--- config.mk ---
export PLATFORM = asap7
export DESIGN_NAME = spi_tx_serializer
export DESIGN_NICKNAME = d
export VERILOG_FILES = /design/src/rtl/spi_link_pkg.sv /design/src/rtl/sclk_divider.sv /design/src/rtl/spi_tx_serializer.sv
export SDC_FILE = /design/constraint.sdc
export NUM_CORES = 1
export LEC_CHECK = 0
export ABC_AREA = 1
export ABC_CLOCK_PERIOD_IN_PS = 440
export BUFFER_PORTS_ARGS = -buffer_cell BUFx2_ASAP7_75t_R
export CAP_MARGIN = 10
export CORE_MARGIN = 3
export CORE_UTILIZATION = 55
export CORNER = BC
export CTS_BUF_LIST = BUFx8_ASAP7_75t_R BUFx16f_ASAP7_75t_R
export DETAILED_ROUTE_END_ITERATION = 8
export PLACE_DENSITY = 0.77
export SYNTH_ARGS = -nofsm -noshare
export SYNTH_HDL_FRONTEND = slang
export SYNTH_SLANG_ARGS = --single-unit
--- constraint.sdc ---
# times in ps, capacitances in fF
create_clock -name aclk -period 440 [get_ports aclk]
set_input_delay 132 -clock aclk [delete_from_list [all_inputs] [get_ports aclk]]
set_output_delay 132 -clock aclk [all_outputs]
set_load 1 [all_outputs]
--- src/rtl/spi_link_pkg.sv ---
// spi_link_pkg: shared FSM state encoding and default packet width for the serial link.
package spi_link_pkg;
   typedef enum logic [1:0] {ST_IDLE, ST_SHIFT, ST_GAP} state_e;
   localparam int unsigned PACKET_LENGTH = 32;
endpackage

--- src/rtl/sclk_divider.sv ---
// sclk_divider: free-running serial clock with a one-cycle strobe ahead of each falling edge.
module sclk_divider #(
   parameter int unsigned DIV = 2
) (
   input  logic clk_i,
   input  logic rst_i,
   output logic sclk_o,
   output logic fall_o
);
   localparam int unsigned CW = DIV > 1 ? $clog2(DIV) : 1;
   logic [CW-1:0] cnt_q, cnt_d;
   logic          sclk_q, sclk_d, wrap;

   always_comb begin
      wrap   = cnt_q == CW'(DIV - 1);
      cnt_d  = wrap ? '0 : cnt_q + 1'b1;
      sclk_d = wrap ? ~sclk_q : sclk_q;
   end

   always_ff @(posedge clk_i or posedge rst_i) begin
      if (rst_i) begin
         cnt_q  <= '0;
         sclk_q <= 1'b0;
      end else begin
         cnt_q  <= cnt_d;
         sclk_q <= sclk_d;
      end
   end

   assign sclk_o = sclk_q;
   // Strobe fires in the cycle whose closing edge drives sclk low.
   assign fall_o = wrap & sclk_q;
endmodule

--- src/rtl/spi_tx_serializer.sv ---
// spi_tx_serializer: MSB-first serializer with a one-word holding register and fixed inter-packet gap.
module spi_tx_serializer
   import spi_link_pkg::*;
#(
   parameter int unsigned packet_length = PACKET_LENGTH,
   parameter int unsigned DIV           = 2,
   parameter int unsigned GAP           = 1
) (
   input  logic                     aclk,
   input  logic                     areset,
   input  logic [packet_length-1:0] s_data,
   input  logic                     s_valid,
   output logic                     s_ready,
   output logic                     sclk,
   output logic                     sdata,
   output logic                     svalid,
   output logic                     busy,
   output logic                     tx_done
);
   localparam int unsigned BW = $clog2(packet_length);
   localparam int unsigned GW = GAP > 1 ? $clog2(GAP) : 1;

   state_e                   state_q, state_d;
   logic [packet_length-1:0] hold_q, hold_d, shift_q, shift_d;
   logic                     hold_full_q, hold_full_d, svalid_q, svalid_d, done_q, done_d;
   logic [BW-1:0]            bit_q, bit_d;
   logic [GW-1:0]            gap_q, gap_d;
   logic                     fall, accept, load;

   sclk_divider #(.DIV(DIV)) u_div (
      .clk_i (aclk),
      .rst_i (areset),
      .sclk_o(sclk),
      .fall_o(fall)
   );

   always_comb begin
      accept      = s_valid && s_ready;
      load        = fall && hold_full_q && (state_q == ST_IDLE || (state_q == ST_GAP && gap_q == '0));
      hold_full_d = accept | (hold_full_q & ~load);
      hold_d      = accept ? s_data : hold_q;
      state_d     = state_q;
      shift_d     = shift_q;
      svalid_d    = svalid_q;
      bit_d       = bit_q;
      gap_d       = gap_q;
      done_d      = 1'b0;
      if (load) begin
         state_d  = ST_SHIFT;
         shift_d  = hold_q;
         svalid_d = 1'b1;
         bit_d    = BW'(packet_length - 1);
      end else if (fall && state_q == ST_SHIFT) begin
         if (bit_q != '0) begin
            shift_d = shift_q << 1;
            bit_d   = bit_q - 1'b1;
         end else begin
            // Clearing the shifter also returns sdata to 0 for the gap.
            shift_d  = '0;
            svalid_d = 1'b0;
            done_d   = 1'b1;
            gap_d    = GW'(GAP - 1);
            state_d  = ST_GAP;
         end
      end else if (fall && state_q == ST_GAP) begin
         gap_d   = gap_q != '0 ? gap_q - 1'b1 : gap_q;
         state_d = gap_q != '0 ? ST_GAP : ST_IDLE;
      end
   end

   always_ff @(posedge aclk or posedge areset) begin
      if (areset) begin
         state_q     <= ST_IDLE;
         hold_q      <= '0;
         hold_full_q <= 1'b0;
         shift_q     <= '0;
         svalid_q    <= 1'b0;
         bit_q       <= '0;
         gap_q       <= '0;
         done_q      <= 1'b0;
      end else begin
         state_q     <= state_d;
         hold_q      <= hold_d;
         hold_full_q <= hold_full_d;
         shift_q     <= shift_d;
         svalid_q    <= svalid_d;
         bit_q       <= bit_d;
         gap_q       <= gap_d;
         done_q      <= done_d;
      end
   end

   assign s_ready = ~hold_full_q & ~areset;
   assign sdata   = shift_q[packet_length-1];
   assign svalid  = svalid_q;
   assign busy    = state_q != ST_IDLE || hold_full_q;
   assign tx_done = done_q;
endmodule
==> results of run 1 <==
-- path summary, 6_finish.rpt --
path	end	slack (ps)	start
max reg2reg	bit_q[1]	202	u_div.cnt_q
min reg2reg	shift_q[0]	38	shift_q[0]
min in group asynchronous	bit_q[3]	95	areset
min	shift_q[0]	38	shift_q[0]
max in group asynchronous	hold_q[24]	247	areset
max	s_ready	135	areset
-- state kept, by name, indices dropped and copies added, names as in the netlist, 2 cells and up --
name     count
hold_q      32
bit_q        5
shift_q     32
state_q      2
-- placed cells by master, fill, tap and decap left out, drive strengths merged --
cell       instances
AND3              32
AO21              34
AOI21              4
BUF               51
DFFASRHQN         76
INV               50
NAND2             72
NOR2              13
NOR3               1
OA21              31
OAI21              7
OAI22              1
OR2               31
OR3                1
TIEHI             76
XNOR2              1
XOR2               3
-- power groups by stage --
stage	sequential, uW	clock (uW)	combinational, uW
4_1_cts	472	187	328
3_5_place_dp	477	0	327
6_report	472	186	327
2_1_floorplan	470	0	298
5_1_grt	478	194	344
3_3_place_gp	475	0	322
-- area by class of cell --
cell class                 count  area [um^2]
timing repair buffer          42         3.09
inverter                      45         2.04
clock inverter                 5        0.277
clock buffer                   9         1.57
multi-input combinational    231         23.3
sequential                    76         28.8
tie                           76         3.32
tap                           72         2.10
fill                         540         33.1
-- critical path, cell delays in order --
cell and delay [ps]:
BUFx2 13, NOR2x1 11, BUFx2 16
-- metrics by stage --
stage | utilization [%] | hold WS [ps] | instance area [um^2]
after floorplan | - | 35.9 | 59.2
after global placement | 64.2 | 37.6 | 62.6
after detailed placement | 64.2 | 37.7 | 62.6
after CTS | 66.1 | 38.1 | 64.5
after global routing | 66.1 | 39.5 | 64.5
final | 66.1 | 38.2 | 64.5
-- routing by layer --
layer  part of all wire, %  global-route usage, %  vias to the layer above  routed length [um]
M7                       0                      0                        -                   0
M5                     6.7                   2.50                        0                  66
M6                       0                      0                        0                   0
M1                       -                      -                     1306                   -
M3                      48                   8.86                      152                 469
M2                      37                   9.75                     1898                 360
M4                     9.1                   2.06                       40                  90
-- kinds of logic after synthesis --
kind of cell / count (synthesis)
compound gates: 77
simple gates: 150
other cells: 1
buf+inv: 63
xor+xnor: 4
flops: 76
==> key figures, run 1 <==
Synth
  – Post-synth top area cell: DFFASRHQNx1
  – Top_reg_cell synth: DFFASRHQNx1
  – Ranking of synthesized cells by area: DFFASRHQNx1 52%, NAND2x2 7.3%, NAND2x1 6.9%, OA21x2 5.7%, AO21x1 5.3%
  – Avg Cell Area, Syn: 0.151 um^2
  – Commonest cells post-synth: 76 x DFFASRHQNx1, 44 x NAND2x1, 43 x INVx1
  – Post-synthesis simple-gate area fraction: 26.9%
  – Yosys top cell area share: 51.5%
  – Synth Warn #: 1
  – Cells after Synth: 371
  – XOR/XNOR Fraction of Synth Area: 1.15%
  – Most numerous cell in the Yosys netlist: DFFASRHQNx1
  – Post-synthesis compound-gate area fraction: 13.5%
  – Synth cell types: 22
  – Seq/Total Area, Yosys: 51.5%
  – Yosys reg bits: 76
  – Main combinational cell family by area after synthesis: simple AND/OR/NAND/NOR gates
  – Mapped Area: 55.9 um^2
  – Async SR Flop Fraction: 100%
  – Adder-Cell Fraction of Synth Area: 0%

Clock tree
  – Clk buf depth: 2
  – CTS tree: done
  – Post-CTS setup buffer count: 0
  – Root Buffer Master: BUFx8
  – Cts hold-fix bufs: 0
  – Clock sinks: 76
  – Clock Latency Late Sink: 41 ps
  – Post-cts resize count: 0
  – Clk slew on worst S/H paths: 11 ps
  – Num CTS Buffers: 9
  – Clock H-tree levels: 3

Placement
  – Cell count after placement: 542
  – IO buf count: 40
  – Final RePlAce weighted congestion: 0.510
  – Post-DP HPWL: 693 um
  – Post-Place Worst Slack: 118 ps

Power and ir drop
  – Power per Cell Area: 15300 mW/mm^2
  – Peak supply drop: 5.14 mV
  – Leakage Power: 0.0315 uW
  – Flop pwr share: 47.9%
  – Switch share: 32.1%
  – Sw power: 316 uW
  – Gate power share: 33.2%
  – Cell internal pwr: 669 uW
  – Clk pwr share: 18.9%
  – Overall Power: 984 uW

Timing
  – Final Worst Setup Slack: 135 ps
  – Max Fclk: 3280 MHz
  – Setup violators final: 0
  – Final TNS setup: 0 ps
  – Slew margin rel.: 40.3%
  – Clock skew: 2.85 ps
  – Period minus WS final: 305 ps
  – RSZ-0062 raised after global routing: no
  – Final slew viol count: 0
  – Crit share post-route: 69.2%
  – Final hold vios: 0
  – Tightest Pin Transition: 191 ps

Global route
  – First-pass GRT wire length: 1600 um
  – GRT Total Usage: 4.72%
  – Total grt overflow: 0
  – Vias in the first global route: 3280
  – Largest net degree at the start of global routing: 70

Drt
  – First drt pass iteration count: 2
  – DRC Markers: 0
  – Routed wire length: 986 um
  – Avg WL per Cell: 1.77 um
  – Vias: 3396
  – Vias per cell: 6.11
  – Detail Route Antenna Nets: 0
  – Initial DRC count: 84

Layout
  – Diode count: 0
  – Share of cells above drive strength 1: 32.0%
  – Area growth from synthesis to layout: 15.3%
  – Finished Layout Cells: 556
  – Fin nets: 516

Critical path
  – Maximum fanout along the worst path: 2
  – Worst EP required: 308 ps
  – Arrival @ worst endpoint: 173 ps
  – Critical path type: input pin to primary output
  – Worst R2R Path Depth: 6
  – Crit path launch type: input pin
  – Crit path capture type: primary output

Die
  – Die ar.: 259 um^2
  – Die height: 16.1 um
  – Initial Util: 57.3%
  – Die Wd: 16.1 um
  – Row count: 36
  – Num ports: 41
  – Total core area: 97.6 um^2

Worst hold path
  – Hold Crit Class: flip-flop to flip-flop
  – Hold path depth: 1

Run
  – Max-cap violation count: 0

Outcome
  – Status: finished clean
(Power assumes the default switching activity.)
==> run 2: changes to the inputs <==
- ABC_CLOCK_PERIOD_IN_PS: 440 -> 300
- clock period: 440 -> 300 ps (I/O delays scaled with it)
==> key figures, run 2 (same netlist as run 1, synthesis figures left out) <==
Critical path
  – Worst R2R Path Depth: 6 (unchanged)
  – Worst EP required: 210 ps (-98 ps)
  – Crit-path leading delay family: flip-flops
  – CP max stage cell: DFFASRHQNx1
  – Crit-path cells: INVx1, OR3x1, BUFx2
  – Critical path depth in cells: 3 (unchanged)
  – Arrival @ worst endpoint: 154 ps (-18 ps)
  – Critical path type: flip-flop to primary output
  – Flop2flop setup slack: 72 ps (-130 ps)
  – Crit path launch type: flip-flop
  – Crit path capture type: primary output
  – Maximum fanout along the worst path: 4 (+2)
  – WP buf/inv: 2 (unchanged)
  – Crit path largest cell delay: 55 ps (+39 ps)

Global route
  – Total grt overflow: 0 (unchanged)
  – First-pass GRT wire length: 1570 um (-1.8%)
  – Vias in the first global route: 3167 (-3.4%)
  – Largest net degree at the start of global routing: 69 (-1.4%)
  – GRT Total Usage: 4.57% (-0.15 points)

Timing
  – Final Worst Setup Slack: 55.7 ps (-79.6 ps)
  – Tightest Pin Transition: 192 ps (+0.485 ps)
  – Max Fclk: 4090 MHz
  – Period minus WS final: 244 ps
  – Crit share post-route: 81.4%
  – Slew margin rel.: 40.1% (-0.15 points)
  – Final TNS setup: 0 ps (unchanged)
  – Setup violators final: 0 (unchanged)
  – Final hold vios: 0 (unchanged)
  – RSZ-0062 raised after global routing: no
  – Final slew viol count: 0 (unchanged)
  – Clock skew: 2.96 ps (+0.110 ps)

Power and ir drop
  – Leakage Power: 0.0323 uW (+2.5%)
  – Gate power share: 32.8% (-0.4 points)
  – Peak supply drop: 5.52 mV (+7.4%)
  – Clk pwr share: 20.2% (+1.3 points)
  – Cell internal pwr: 998 uW (+49%)
  – Sw power: 472 uW (+50%)
  – Switch share: 32.1% (about the same)
  – Power per Cell Area: 22600 mW/mm^2 (+48%)
  – Flop pwr share: 47.0% (-0.9 points)

Layout
  – Diode count: 0 (unchanged)
  – Biggest regs: hold_q x32, shift_q x32, bit_q x5
  – Share of cells above drive strength 1: 32.9% (+0.90 points)
  – Area growth from synthesis to layout: 16.5%
  – Commonest non-fill, non-tap cells in the layout: 76 x DFFASRHQNx1, 76 x TIEHIx1, 44 x NAND2x1
  – Post-route cell area: 65.1 um^2 (+1.0%)
  – Fin nets: 520 (+0.78%)

Die
  – Total core area: 97.6 um^2 (unchanged)
  – Num ports: 41 (unchanged)
  – Row count: 36 (unchanged)
  – Die height: 16.1 um (unchanged)
  – Die ar.: 259 um^2 (unchanged)
  – Die Wd: 16.1 um (unchanged)
  – Initial Util: 57.3% (unchanged)

Clock tree
  – Clock sinks: 76 (unchanged)
  – Post-CTS setup buffer count: 0 (unchanged)
  – Clock H-tree levels: 3 (unchanged)
  – Clk buf depth: 2 (unchanged)
  – Post-cts resize count: 0 (unchanged)
  – CTS tree: done
  – Clock Latency Late Sink: 41 ps (about the same)
  – Num CTS Buffers: 9 (unchanged)
  – Cts hold-fix bufs: 0 (unchanged)
  – Root Buffer Master: BUFx8
  – Clk slew on worst S/H paths: 13 ps (+2 ps)

Worst hold path
  – Hold path depth: 1 (unchanged)
  – Hold Crit Class: flip-flop to flip-flop

Outcome
  – Status: finished clean

Placement
  – IO buf count: 40 (unchanged)
  – Post-Place Worst Slack: 74.6 ps (-43.2 ps)
  – Post-DP HPWL: 682 um (-1.7%)
  – Placed cell area: 63.0 um^2 (+0.65%)
  – Final RePlAce weighted congestion: 0.522 (+2.2%)

Drt
  – WL M2: 354 um (-1.7%)
  – Routed wire length: 967 um (-1.9%)
  – DRC Markers: 0 (unchanged)
  – Vias per cell: 6.13 (+0.33%)
  – Vias: 3438 (+1.2%)
  – M4 WL: 92 um (+2.2%)
  – WL M3: 460 um (-1.9%)
  – First drt pass iteration count: 4 (+2)
  – Detail Route Antenna Nets: 0 (unchanged)
  – Avg WL per Cell: 1.72 um (-2.8%)
  – Max Used Layer: M5
  – Initial DRC count: 59 (-30%)

Run
  – Max-cap violation count: 0 (unchanged)
## run 2: cell types whose count changed in the layout (fill, tap and decap cells not counted), sizes merged
cell / change
BUF: +5
## run 2: area by class of cell
| class | instances | area [um^2] |
|---|---|---|
| fillers | 554 | 32.5 |
| flip-flops and latches | 76 | 28.8 |
| multi-input cells | 231 | 23.3 |
| repair buffers | 46 | 3.50 |
| tie cells | 76 | 3.32 |
| well taps | 72 | 2.10 |
| inverters | 45 | 2.04 |
| clock buffers | 10 | 1.75 |
| clock inverters | 5 | 0.350 |
## run 2: path summary, 6_finish.rpt
path	start	to
hold reg to reg	svalid	svalid
min in group asynchronous	areset	hold_q[0]
setup / recovery	hold_full_q	busy
hold / removal	svalid	svalid
max in group asynchronous	areset	hold_q[29]
setup reg to reg	state_q[1]	shift_q[11]
## run 2: worst register-to-register path, delay by kind of cell (launching register included)
family          cells  stage delay [ps]
compound gates      2              115
buf+inv             1               13
flops               1               50
simple gates        3               35
## run 2: layer usage
metal  vias to the layer above  track usage [%]
M7                           -                0
M3                         165             8.39
M6                           0                0
M4                          43             1.81
M5                           0             2.06
M2                        1915             10.1
M1                        1315                -
## run 2: stage by stage
| stage | hold WS (ps) | total power [uW] | instances | util (%) |
|---|---|---|---|---|
| 6_report | 38.2 | 1470 | 561 | 66.7 |
| 5_1_grt | 39.5 | 1520 | 561 | 66.7 |
| 4_1_cts | 38.4 | 1480 | 561 | 66.7 |
| 3_5_place_dp | 38.2 | 1180 | 546 | 64.6 |
| 3_3_place_gp | 37.5 | 1170 | 546 | 64.6 |
| 2_1_floorplan | 35.9 | 1120 | 446 | - |
## run 2: power by group through the flow
stage / logic [uW] / clock network (uW) / registers (uW)
after CTS: 484 / 299 / 692
final: 483 / 297 / 691
after global placement: 475 / 0 / 696
after global routing: 506 / 311 / 700
after detailed placement: 482 / 0 / 700
after floorplan: 437 / 0 / 688
==> run 3: changes to the inputs <==
- ABC_CLOCK_PERIOD_IN_PS: 300 -> 213
- CORE_UTILIZATION: 55 -> 54
- PLACE_DENSITY: 0.77 -> 0.78
- clock period: 300 -> 213 ps (I/O delays scaled with it)
==> key figures, run 3 (same netlist as run 1, synthesis figures left out) <==
Worst hold path
  – Min-delay src: s_data[0]
  – WHS Endpoint: hold_q[0]
  – Hold Crit Class: input pin to flip-flop
  – Hold path depth: 2 (+1)

Critical path
  – Arrival @ worst endpoint: 139 ps (-15 ps)
  – Reg2reg end: shift_q[16]
  – Worst r2r src: bit_q[1]
  – Maximum fanout along the worst path: 3 (-1)
  – Critical path type: flip-flop to primary output
  – Worst EP required: 149 ps (-61 ps)
  – Crit path launch type: flip-flop
  – Flop2flop setup slack: 18 ps (-55 ps)
  – Worst R2R Path Depth: 7 (+1)
  – Crit path capture type: primary output

Drt
  – Detail Route Antenna Nets: 0 (unchanged)
  – WL M2: 351 um (-0.85%)
  – Initial DRC count: 65 (+10%)
  – Vias per cell: 6.13 (about the same)
  – Avg WL per Cell: 1.73 um (+0.17%)
  – M4 WL: 110 um (+20%)
  – Vias: 3476 (+1.1%)
  – WL M3: 465 um (+1.1%)
  – First drt pass iteration count: 4 (unchanged)
  – Routed wire length: 979 um (+1.2%)
  – DRC Markers: 0 (unchanged)

Layout
  – Area growth from synthesis to layout: 17.9%
  – Post-layout util: 67.1% (+0.42 points)
  – Biggest regs: hold_q x32, shift_q x32, bit_q x5
  – Commonest non-fill, non-tap cells in the layout: 76 x DFFASRHQNx1, 76 x TIEHIx1, 44 x NAND2x1
  – Diode count: 0 (unchanged)
  – Fin nets: 525 (+0.96%)
  – Share of cells above drive strength 1: 33.9% (+1.0 points)
  – Finished Layout Cells: 567 (+1.1%)
  – Post-route cell area: 65.9 um^2 (+1.2%)

Placement
  – IO buf count: 40 (unchanged)
  – Post-Place Worst Slack: 27.2 ps (-47.5 ps)
  – Placed cell area: 63.5 um^2 (+0.74%)
  – Post-DP HPWL: 682 um (unchanged)
  – Final RePlAce weighted congestion: 0.519 (-0.56%)
  – Cell count after placement: 549 (+0.55%)

Timing
  – Setup violators final: 0 (unchanged)
  – Final hold vios: 0 (unchanged)
  – Crit share post-route: 95.3%
  – Max Fclk: 4930 MHz
  – Final TNS setup: 0 ps (unchanged)
  – Tightest Pin Transition: 135 ps (-57.1 ps)
  – Slew margin rel.: 58.0% (+18 points)
  – Final Worst Setup Slack: 10.1 ps (-45.6 ps)
  – RSZ-0062 raised after global routing: no
  – Final slew viol count: 0 (unchanged)
  – Clock skew: 2.62 ps (-0.347 ps)
  – Period minus WS final: 203 ps

Clock tree
  – Clock Latency Late Sink: 41 ps (about the same)
  – Clock sinks: 76 (unchanged)
  – Clk buf depth: 2 (unchanged)
  – Cts hold-fix bufs: 0 (unchanged)
  – CTS tree: done
  – Root Buffer Master: BUFx8
  – Num CTS Buffers: 9 (unchanged)
  – Clock H-tree levels: 3 (unchanged)
  – Clk slew on worst S/H paths: 13 ps (about the same)

Global route
  – Total grt overflow: 0 (unchanged)
  – Vias in the first global route: 3221 (+1.7%)
  – Largest net degree at the start of global routing: 77 (+12%)
  – GRT Total Usage: 4.67% (+0.11 points)
  – First-pass GRT wire length: 1610 um (+2.6%)

Outcome
  – Status: finished clean

Die
  – Initial Util: 57.0% (-0.31 points)
  – Num ports: 41 (unchanged)
  – Row count: 36 (unchanged)
  – Die Wd: 16.2 um (+0.58%)
  – Total core area: 98.2 um^2 (+0.54%)
  – Die ar.: 262 um^2 (+1.2%)
  – Die height: 16.2 um (+0.58%)

Power and ir drop
  – Leakage Power: 0.0332 uW (+2.7%)
  – Peak supply drop: 8.98 mV (+63%)
  – Power per Cell Area: 31900 mW/mm^2 (+41%)

Run
  – Max-cap violation count: 0 (unchanged)
-- run 3: cell count changes in the layout (fill, tap and decap cells not counted) --
| cell | before | now |
|---|---|---|
| INVx5 | 1 | 0 |
| INVx4 | 0 | 5 |
| INVx3 | 4 | 2 |
| BUFx3 | 5 | 7 |
| BUFx6f | 1 | 4 |
| INVx1 | 43 | 42 |
-- run 3: worst max path at each step --
stage / start / endpoint / slack [ps] / cells after the start
3_3_place_gp: u_div.sclk_o / bit_q[0] / 29 / 7
3_5_place_dp: u_div.sclk_o / bit_q[0] / 27 / 7
6_report: state_q[1] / busy / 10 / 3
4_1_cts: state_q[1] / busy / 8 / 3
5_1_grt: state_q[1] / busy / 5 / 3
2_1_floorplan: areset / hold_q[10] / 10 / 5
-- run 3: cell type report --
cell class | count | area [um^2]
Fill cell | 528 | 32.3
Sequential cell | 76 | 28.8
Multi-Input combinational cell | 231 | 23.3
Timing Repair Buffer | 51 | 4.11
Tie cell | 76 | 3.32
Tap cell | 72 | 2.10
Inverter | 45 | 2.07
Clock buffer | 10 | 1.75
Clock inverter | 6 | 0.467
-- run 3: through the flow --
stage               hold slack (ps)  power (uW)
floorplan                      35.9        1580
global placement               37.3        1660
detailed placement             37.5        1670
CTS                            35.1        2110
global route                   34.7        2170
finish                         35.4        2100
-- run 3: power by group --
| group | switching (uW) | internal [uW] |
|---|---|---|
| Sequential | 119 | 845 |
| Clock | 208 | 226 |
| Combinational | 354 | 351 |
-- run 3: repair_timing --
| action | CTS | global route |
|---|---|---|
| endpoints found under the setup margin | 2 | 0 |
| gates resized for setup | 0 | 0 |
| setup buffers | 2 | 0 |
-- run 3: worst max-delay path, stage by stage (launching register included) --
cell	delay [ps]
DFFASRHQNx1	50
INVx3	11
OR3x1	22
BUFx2	15
-- run 3: metal layers --
layer	GRT usage, %	share of wire, %	vias to the layer above
M2	10.2	36	1913
M6	0	0	0
M1	-	-	1326
M7	0	0	-
M4	2.09	11	37
M5	1.88	5.2	0
M3	8.78	47	200
